### config.mk
export PLATFORM = asap7
export DESIGN_NAME = dec_frame_assembler
export DESIGN_NICKNAME = d
export VERILOG_FILES = /design/src/rtl/dec_pkg.sv /design/src/rtl/dec_out_slot.sv /design/src/rtl/dec_frame_assembler.sv
export SDC_FILE = /design/constraint.sdc
export NUM_CORES = 1
export LEC_CHECK = 0
export BUFFER_PORTS_ARGS = -buffer_cell BUFx2_ASAP7_75t_R
export CORE_AREA = 1 1 19.1 15.7
export CORNER = WC
export CTS_BUF_LIST = BUFx8_ASAP7_75t_R
export CTS_CLUSTER_SIZE = 8
export DETAILED_ROUTE_END_ITERATION = 16
export DIE_AREA = 0 0 20.1 16.7
export GPL_TIMING_DRIVEN = 0
export PLACE_DENSITY = 0.7
export SLEW_MARGIN = 25
export SYNTH_ARGS = -nofsm -noshare
export SYNTH_HDL_FRONTEND = slang
export SYNTH_SLANG_ARGS = --single-unit
### constraint.sdc
# times in ps, capacitances in fF
create_clock -name Clk -period 1285 [get_ports Clk]
set_input_delay 128.5 -clock Clk [delete_from_list [all_inputs] [get_ports Clk]]
set_output_delay 128.5 -clock Clk [all_outputs]
set_load 5 [all_outputs]
### src/rtl/dec_pkg.sv
// Shared definitions for the decrypt-function front end: frame field
// positions, error encodings, function identifiers and the frame checker.
package dec_pkg;

    localparam int RAND_MSB    = 77;
    localparam int RAND_LSB    = 67;
    localparam int CT_MSB      = 66;
    localparam int CT_LSB      = 6;
    localparam int SEL_MSB     = 5;
    localparam int SEL_LSB     = 0;
    localparam int FRAME_BYTES = 10;
    localparam int FRAME_W     = 80;
    localparam int DATA_W      = 78;

    localparam logic [1:0] ERR_NONE = 2'd0;
    localparam logic [1:0] ERR_PAD  = 2'd1;
    localparam logic [1:0] ERR_SEL  = 2'd2;
    localparam logic [1:0] ERR_TMO  = 2'd3;

    localparam logic [5:0] DEC_FN_1 = 6'd1;
    localparam logic [5:0] DEC_FN_2 = 6'd2;
    localparam logic [5:0] DEC_FN_3 = 6'd3;
    localparam logic [5:0] DEC_FN_4 = 6'd4;

    typedef enum logic [0:0] {
        ST_IDLE    = 1'b0,
        ST_COLLECT = 1'b1
    } asm_state_t;

    // Classify a complete frame; a bad pad outranks a wrong selector.
    function automatic logic [1:0] frame_check(input logic [FRAME_W-1:0] frame,
                                               input logic [5:0]         fn_id);
        logic [1:0] code;
        if (frame[FRAME_W-1:DATA_W] != 2'b00) begin
            code = ERR_PAD;
        end else if (frame[SEL_MSB:SEL_LSB] != fn_id) begin
            code = ERR_SEL;
        end else begin
            code = ERR_NONE;
        end
        return code;
    endfunction

endpackage

### src/rtl/dec_out_slot.sv
// One-entry valid/ready holding register. A load in the same cycle as a
// consume replaces the old entry and keeps the slot valid.
module dec_out_slot
    import dec_pkg::*;
(
    input  logic              clk,
    input  logic              rst_n,
    input  logic              i_load,
    input  logic [DATA_W-1:0] i_data,
    input  logic              i_ready,
    output logic              o_valid,
    output logic [DATA_W-1:0] o_data
);

    logic              r_valid;
    logic [DATA_W-1:0] r_data;

    // Slot register: load wins over consume, data is stable while held.
    always_ff @(posedge clk or negedge rst_n) begin
        if (!rst_n) begin
            r_valid <= 1'b0;
            r_data  <= {DATA_W{1'b0}};
        end else if (i_load) begin
            r_valid <= 1'b1;
            r_data  <= i_data;
        end else if (r_valid && i_ready) begin
            r_valid <= 1'b0;
        end else begin
            r_valid <= r_valid;
        end
    end

    assign o_valid = r_valid;
    assign o_data  = r_data;

endmodule

### src/rtl/dec_frame_assembler.sv
// Byte-stream to 78-bit frame assembler: collects 10 bytes MSB-first,
// checks pad and selector, hands good frames to a one-entry output slot
// and counts dropped frames (bad pad, wrong selector, inter-byte timeout).
module dec_frame_assembler
    import dec_pkg::*;
#(
    parameter int unsigned FN_ID   = 4,
    parameter int unsigned TIMEOUT = 255,
    parameter int unsigned ERRW    = 8
) (
    input  logic              Clk,
    input  logic              Rst_n,
    input  logic [7:0]        in_data,
    input  logic              in_valid,
    output logic              in_ready,
    output logic [DATA_W-1:0] data_1,
    output logic              out_valid,
    input  logic              out_ready,
    output logic              err_pulse,
    output logic [1:0]        err_code,
    output logic [ERRW-1:0]   err_count
);

    localparam logic [5:0]      FN_SEL   = 6'(FN_ID);
    localparam logic [15:0]     TMO_LAST = 16'(TIMEOUT - 1);
    localparam logic [3:0]      LAST_IDX = 4'(FRAME_BYTES - 1);
    localparam logic [ERRW-1:0] CNT_ONE  = ERRW'(1);

    asm_state_t            r_state;
    asm_state_t            w_state_nxt;
    logic [3:0]            r_byte_cnt;
    logic [71:0]           r_shift;
    logic [15:0]           r_timer;
    logic                  r_err_pulse;
    logic [1:0]            r_err_code;
    logic [ERRW-1:0]       r_err_count;

    logic                  w_in_ready;
    logic                  w_accept;
    logic                  w_last;
    logic                  w_timeout;
    logic                  w_load;
    logic                  w_drop;
    logic [1:0]            w_drop_code;
    logic [1:0]            w_chk;
    logic [FRAME_W-1:0]    w_frame;
    logic                  w_slot_valid;
    logic [DATA_W-1:0]     w_slot_data;

    // The final byte may only enter when the slot is free or emptying now.
    assign w_in_ready = !((r_byte_cnt == LAST_IDX) && w_slot_valid && !out_ready);

    // FSM state register.
    always_ff @(posedge Clk or negedge Rst_n) begin
        if (!Rst_n) begin
            r_state <= ST_IDLE;
        end else begin
            r_state <= w_state_nxt;
        end
    end

    // FSM next state: a first byte opens a frame, completion or timeout closes it.
    always_comb begin
        w_state_nxt = r_state;
        case (r_state)
            ST_IDLE: begin
                if (w_accept) begin
                    w_state_nxt = ST_COLLECT;
                end else begin
                    w_state_nxt = ST_IDLE;
                end
            end
            ST_COLLECT: begin
                if (w_last || w_timeout) begin
                    w_state_nxt = ST_IDLE;
                end else begin
                    w_state_nxt = ST_COLLECT;
                end
            end
            default: w_state_nxt = ST_IDLE;
        endcase
    end

    // FSM outputs: handshake, completion check on the incoming 10th byte, timeout.
    always_comb begin
        w_accept    = in_valid && w_in_ready;
        w_frame     = {r_shift, in_data};
        w_chk       = frame_check(w_frame, FN_SEL);
        w_last      = 1'b0;
        w_timeout   = 1'b0;
        case (r_state)
            ST_IDLE: begin
                w_last    = 1'b0;
                w_timeout = 1'b0;
            end
            ST_COLLECT: begin
                w_last    = w_accept && (r_byte_cnt == LAST_IDX);
                w_timeout = !w_accept && w_in_ready && (r_timer == TMO_LAST);
            end
            default: begin
                w_last    = 1'b0;
                w_timeout = 1'b0;
            end
        endcase
        w_load = w_last && (w_chk == ERR_NONE);
        if (w_last && (w_chk != ERR_NONE)) begin
            w_drop      = 1'b1;
            w_drop_code = w_chk;
        end else if (w_timeout) begin
            w_drop      = 1'b1;
            w_drop_code = ERR_TMO;
        end else begin
            w_drop      = 1'b0;
            w_drop_code = ERR_NONE;
        end
    end

    // Assembly datapath: byte counter, shift register and inter-byte timer.
    always_ff @(posedge Clk or negedge Rst_n) begin
        if (!Rst_n) begin
            r_byte_cnt <= 4'd0;
            r_shift    <= 72'd0;
            r_timer    <= 16'd0;
        end else if (w_last || w_timeout) begin
            r_byte_cnt <= 4'd0;
            r_shift    <= 72'd0;
            r_timer    <= 16'd0;
        end else if (w_accept) begin
            r_byte_cnt <= r_byte_cnt + 4'd1;
            r_shift    <= {r_shift[63:0], in_data};
            r_timer    <= 16'd0;
        end else if ((r_state == ST_COLLECT) && w_in_ready) begin
            r_timer    <= r_timer + 16'd1;
        end else begin
            r_timer    <= r_timer;
        end
    end

    // Drop reporting: one-cycle pulse, sticky cause, saturating counter.
    always_ff @(posedge Clk or negedge Rst_n) begin
        if (!Rst_n) begin
            r_err_pulse <= 1'b0;
            r_err_code  <= ERR_NONE;
            r_err_count <= {ERRW{1'b0}};
        end else if (w_drop) begin
            r_err_pulse <= 1'b1;
            r_err_code  <= w_drop_code;
            if (!(&r_err_count)) begin
                r_err_count <= r_err_count + CNT_ONE;
            end else begin
                r_err_count <= r_err_count;
            end
        end else begin
            r_err_pulse <= 1'b0;
        end
    end

    dec_out_slot u_slot (
        .clk     (Clk),
        .rst_n   (Rst_n),
        .i_load  (w_load),
        .i_data  (w_frame[DATA_W-1:0]),
        .i_ready (out_ready),
        .o_valid (w_slot_valid),
        .o_data  (w_slot_data)
    );

    assign in_ready  = w_in_ready;
    assign data_1    = w_slot_data;
    assign out_valid = w_slot_valid;
    assign err_pulse = r_err_pulse;
    assign err_code  = r_err_code;
    assign err_count = r_err_count;

endmodule
==> flow_summary_export.csv, run 1 <==
group,metric,value,unit
yosys,syn_area,129,um^2
global_route,grt_pass1_wl,4.07,mm
critical_path,start_kind,"flip-flop",
critical_path,worst-path-max-fanout,10,
floorplan,fp.dieW,20.1,um
place,hpwl,1.84,mm
floorplan,dieArea,336,um^2
critical_path,critPathRequiredTime,1157,ps
sta,hold_violations,0,
critical_path,end_kind,"output port",
cts,clock_latency,95,ps
yosys,yosysWarningCount,1,
cts,htreeDepth,4,
cts,cts_tree,"done",
yosys,ys_ff_latch,183,
critical_path,rr_worst_depth,7,
drt,drcViolationCount,0,
floorplan,num_io_pins,103,
outcome,status,"finished, final reports clean",
drt,drtPass1Iterations,4,
cts,postCtsSetupBuffers,0,
critical_path,r2r_start,"r_byte_cnt[0]",
drt,wl_m3,1.24,mm
sta,min_period,715,ps
sta,slew_headroom,0.565,
place,place.gp.congestion,0.577,
drt,vias,8905,
cts,cts_hold_buf,0,
critical_path,startpoint,"r_byte_cnt[0]",
job,cap_violations,0,
final_layout,antennaDiodeCount,0,
power_and_ir_drop,power_leakage,1670,nW
global_route,grt.total_usage,0.0928,
critical_path,path_class,"reg -> out",
place,portBuffers,101,
cts,path_clk_slew,32,ps
critical_path,endpoint,"in_ready",
final_layout,finalNetCount,1180,
yosys,postSynthCellCount,863,
yosys,ys_seq_area_frac,0.539,
sta,finalCritPeriodShare,0.557,
cts,cts-buffers-inserted,17,
final_layout,drive_gt1_frac,0.267,
sta,report.final.slew_viol_count,0,
floorplan,initial_core_util,0.489,
sta,tns,0,ps
critical_path,rrSetupSlack,707,ps
drt,dr.first_iter.drc_count,240,
floorplan,coreArea,263,um^2
sta,worstMarginPinSlew,139,ps
critical_path,r2r_end,"r_byte_cnt[3]",
global_route,gr-total-overflow,0,
drt,vias_per_cell,6.91,
sta,max_freq,1400,MHz
hold_path,hp-class,"in -> async",
drt,drt_wl_total,2.52,mm
cts,clock-sinks,183,
cts,cts-root-buf,"BUFx8",
sta,hold_slack,33.9,ps
power_and_ir_drop,power.density,2010,mW/mm^2
cts,clk_path_buf_depth,2,
global_route,grt_max_degree,54,
drt,dr_wl_m4,231,um
final_layout,syn_to_final_growth,19.8,%
power_and_ir_drop,ir_drop,723,uV
global_route,grt_pass1_vias,8008,
critical_path,worst-endpoint-arrival,587,ps
drt,wire_per_inst,1.96,um
yosys,syn_area_per_cell,0.149,um^2
yosys,synth_cell_type_count,29,
sta,worst_clock_skew,7.19,ps
sta,setup_viol,0,
final_layout,final_cell_mix,"DFFASRHQNx1 (183), TIEHIx1 (183), BUFx2 (158)",
drt,ant_nets,0,
floorplan,die_h,16.7,um
sta,rsz0062_at_grt,"no",
cts,cts.repair.resized,0,
drt,wl_m2,996,um
floorplan,rows,54,
[state kept, by name, summed over array words and instances (netlist names)]
| register | count |
|---|---|
| err_code | 2 |
| err_count | 8 |
| err_pulse | 1 |
| r_byte_cnt | 4 |
| r_shift | 72 |
| r_state | 1 |
| r_timer | 16 |
| u_slot.o_data | 78 |
| u_slot.o_valid | 1 |
[worst max-delay path: stages (launching register included)]
cell         delay [ps]
DFFASRHQNx1         116
INVx1                46
AND5x1               88
INVx1                55
BUFx2                67
BUFx2                62
BUFx2                54
[how the worst min path moves through the flow]
stage	start	end	slack, ps	cells past startpoint
floorplan	u_slot.o_data[0]	u_slot.o_data[0]	83	1
global placement	u_slot.o_data[1]	u_slot.o_data[1]	86	1
detailed placement	u_slot.o_data[5]	u_slot.o_data[5]	88	1
CTS	Rst_n	u_slot.o_data[42]	35	1
global route	Rst_n	u_slot.o_data[42]	33	1
finish	Rst_n	u_slot.o_data[42]	34	1
[through the flow]
stage                     setup slack, ps  cell area [um^2]  std cells   util  power (mW)
final                                 570               154       1289  0.586       0.310
after global routing                  545               154       1289  0.586       0.320
after CTS                             571               154       1289  0.586       0.311
after detailed placement              649               148       1257  0.565       0.215
after global placement                576               147       1254  0.560       0.213
after floorplan                       786               137       1045      -       0.195
[cell families after synthesis]
logic type,after synthesis,share of synthesized area
AOI/OAI and AO/OA,252,0.203
other,1,0.000340
xor gates and xnor gates,8,0.00997
DFF,183,0.539
buffers and inverters,179,0.0792
and+or+nand+nor,240,0.169
[Yosys cell counts, drive strengths merged]
cell / instances / area, um^2
NOR2: 14 / 1.22
INV: 111 / 4.86
AND2: 15 / 1.37
OR2: 10 / 0.875
NOR3: 1 / 0.160
AND5: 4 / 0.467
XOR2: 4 / 0.642
OA211: 2 / 0.233
OA21: 75 / 7.65
AOI21: 76 / 8.86
AO221: 2 / 0.292
BUF: 68 / 5.34
TIEHI: 1 / 0.0437
OR5: 7 / 0.816
OR3: 86 / 7.52
DFFASRHQN: 183 / 69.4
XNOR2: 4 / 0.642
AO32: 1 / 0.117
OR4: 10 / 1.02
AOI22: 6 / 0.875
AND3: 10 / 0.875
OAI21: 6 / 0.700
AO21: 84 / 7.35
AND4: 4 / 0.408
NAND2: 79 / 6.97
[layer usage]
| layer | share of wire | GRT usage | vias to the layer above |
|---|---|---|---|
| M4 | 0.092 | 0.0211 | 86 |
| M3 | 0.49 | 0.184 | 561 |
| M1 | - | - | 3271 |
| M6 | 0 | 0 | 0 |
| M7 | 0 | 0 | - |
| M5 | 0.023 | 0.0200 | 0 |
| M2 | 0.39 | 0.232 | 4987 |
[report_power, final]
group	switching, mW	total (mW)	internal (mW)
Combinational	0.0433	0.0791	0.0346
Sequential	0.0168	0.133	0.116
Clock	0.0536	0.0972	0.0436
Total	0.114	0.310	0.194
[area by class of cell]
class                      instances  area, um^2
fill                            1447         109
sequential                       183        69.4
multi-input combinational        500        49.1
timing repair buffer             104        8.66
tie                              183        8.00
buffer                            68        5.34
inverter                         111        4.86
clock buffer                      18        3.15
tap                              108        3.15
clock inverter                    14        2.58
(Power assumes the default switching activity.)
==> run 2, diff against run 1 <==
--- a/config.mk
+++ b/config.mk
@@ -13,7 +13,7 @@
 export DETAILED_ROUTE_END_ITERATION = 16
 export DIE_AREA = 0 0 20.1 16.7
 export GPL_TIMING_DRIVEN = 0
-export PLACE_DENSITY = 0.7
+export PLACE_DENSITY = 0.73
 export SLEW_MARGIN = 25
 export SYNTH_ARGS = -nofsm -noshare
 export SYNTH_HDL_FRONTEND = slang
==> constraint.sdc (replaced) <==
# times in ps, capacitances in fF
create_clock -name Clk -period 595 [get_ports Clk]
set_input_delay 59.5 -clock Clk [delete_from_list [all_inputs] [get_ports Clk]]
set_output_delay 59.5 -clock Clk [all_outputs]
set_load 5 [all_outputs]
==> run 2 against run 1 <==
Count of clock-buffer cells in the layout unchanged. Hold slack worse by 19 ps. First-iteration DRC count up 8.8%. Clock skew decreased by 0.085 ps. Sequential share of layout area rose by 0.085 points. Routed wire length about the same. Largest cell class unchanged. Flip-flop and latch count is the same. Via count shrank 0.73%. Total power grew 110%. Global-route usage about the same. Core utilization shrank 0.11 points. Register-to-register slack worse by 650 ps. Largest power group unchanged.
==> flow_summary_export.csv, run 2 (synthesized netlist as in run 1, its figures left out) <==
group,metric,value,unit
sta,hold_slack,15.3,ps
place,hpwl,1.87,mm
final_layout,fin_cells,1291,
final_layout,finalNetCount,1183,
sta,min_period,568,ps
sta,report.final.slew_viol_count,0,
critical_path,cp_slowest_cell,"DFFASRHQNx1",
critical_path,crit_top_cell,"BUFx2",
power_and_ir_drop,p_int,0.416,mW
cts,path_clk_slew,28,ps
critical_path,end_kind,"output port",
drt,highest_layer,"M5",
critical_path,startpoint,"r_byte_cnt[0]",
power_and_ir_drop,pwr-share-seq,0.441,
cts,clk_path_buf_depth,2,
drt,vias,8840,
drt,wl_m2,977,um
place,place.gp.congestion,0.551,
sta,hold_violations,0,
cts,cts-buffers-inserted,17,
outcome,status,"finished, final reports clean",
floorplan,num_io_pins,103,
critical_path,worst-path-buf-inv,4,
global_route,grt_max_degree,51,
global_route,grt_pass1_wl,4.09,mm
critical_path,slowest_delay,101,ps
drt,ant_nets,0,
place,pre_cts_ws,32.8,ps
floorplan,die_h,16.7,um
floorplan,fp.dieW,20.1,um
floorplan,initial_core_util,0.489,
cts,clock-sinks,183,
cts,cts-root-buf,"BUFx8",
power_and_ir_drop,power_leakage,1670,nW
drt,dr_wl_m4,232,um
power_and_ir_drop,switching_share,0.362,
global_route,grt.total_usage,0.0929,
sta,slew_headroom,0.458,
critical_path,cp_cell_sequence,"INVx1 > AND5x1 > INVx2 > BUFx2 > BUFx2",
critical_path,critPathRequiredTime,536,ps
critical_path,r2r_start,"r_byte_cnt[0]",
floorplan,dieArea,336,um^2
drt,dr.first_iter.drc_count,261,
critical_path,worst-endpoint-arrival,509,ps
place,dp_cells,1258,
final_layout,drive_gt1_frac,0.268,
critical_path,path_class,"reg -> out",
place,portBuffers,101,
drt,wl_m3,1.26,mm
floorplan,rows,54,
sta,worst_clock_skew,7.11,ps
power_and_ir_drop,comb_power_share,0.261,
final_layout,antennaDiodeCount,0,
power_and_ir_drop,power.density,4250,mW/mm^2
drt,drt_wl_total,2.52,mm
final_layout,largest_reg_flops,78,
sta,max_freq,1760,MHz
final_layout,syn_to_final_growth,19.6,%
sta,worstMarginPinSlew,173,ps
critical_path,worst-path-max-fanout,19,
cts,cts_tree,"done",
drt,vias_per_cell,6.85,
floorplan,coreArea,263,um^2
power_and_ir_drop,pwr-share-clk,0.299,
critical_path,start_kind,"flip-flop",
final_layout,final_cell_mix,"DFFASRHQNx1 (183), TIEHIx1 (183), BUFx2 (160)",
job,cap_violations,0,
sta,rsz0062_at_grt,"no",
drt,drtPass1Iterations,4,
global_route,gr-total-overflow,0,
hold_path,hp-class,"in -> async",
cts,clock_latency,94,ps
power_and_ir_drop,power_switching,0.237,mW
critical_path,cp_top_family,"buffers and inverters",
sta,worst_slack,26.6,ps
power_and_ir_drop,ir_drop,1720,uV
drt,wire_per_inst,1.95,um
cts,htreeDepth,4,
drt,drcViolationCount,0,
global_route,grt_pass1_vias,8087,
sta,setup_viol,0,
sta,finalCritPeriodShare,0.955,
run 2: tightest hold or removal path, stage by stage:
cell and delay [ps]:
BUFx2 19, BUFx8 34, BUFx16f 34
run 2: final cells by class:
cell class | instances | area, um^2
plain buffers | 67 | 5.26
clock buffers | 18 | 3.15
clock inverters | 13 | 1.81
fillers | 1424 | 109
inverters | 111 | 4.87
multi-input cells | 500 | 49.1
flip-flops and latches | 183 | 69.4
well taps | 108 | 3.15
tie cells | 183 | 8.00
repair buffers | 108 | 9.20
run 2: per-stage QoR:
step | cell area (um^2) | power [mW] | util | TNS [ps]
after floorplan | 137 | 0.420 | - | 0
after global placement | 147 | 0.459 | 0.560 | -6033
after detailed placement | 149 | 0.463 | 0.566 | 0
after CTS | 154 | 0.657 | 0.585 | 0
after global routing | 154 | 0.677 | 0.585 | 0
final | 154 | 0.654 | 0.585 | 0
run 2: power by group through the flow:
stage                     combinational [mW]  sequential, mW  clock, mW
after CTS                              0.171           0.288      0.198
after floorplan                        0.136           0.284          0
after global placement                 0.165           0.294          0
final                                  0.170           0.288      0.195
after global routing                   0.179           0.291      0.207
after detailed placement               0.170           0.293          0
run 2: final timing paths:
kind / to / slack (ps) / depth (start not counted)
min reg2reg: u_slot.o_data[4] / 87 / 1
min: u_slot.o_data[9] / 15 / 3
max in group asynchronous: r_shift[37] / 478 / 4
max reg2reg: r_byte_cnt[3] / 56 / 7
min in group Clk: r_shift[0] / 17 / 4
max: in_ready / 27 / 5
run 2: metal layers:
metal  GRT usage  vias to the layer above
M1             -                     3276
M2         0.227                     4934
M3         0.186                      541
M4        0.0253                       89
M5        0.0170                        0
M6             0                        0
M7             0                        -
run 2: repair_timing:
action	in CTS	in global routing
hold buffers	2	0
setup buffers	1	0
setup endpoints to repair	1	0
resized for setup	1	0
endpoints found under the hold margin	24	0
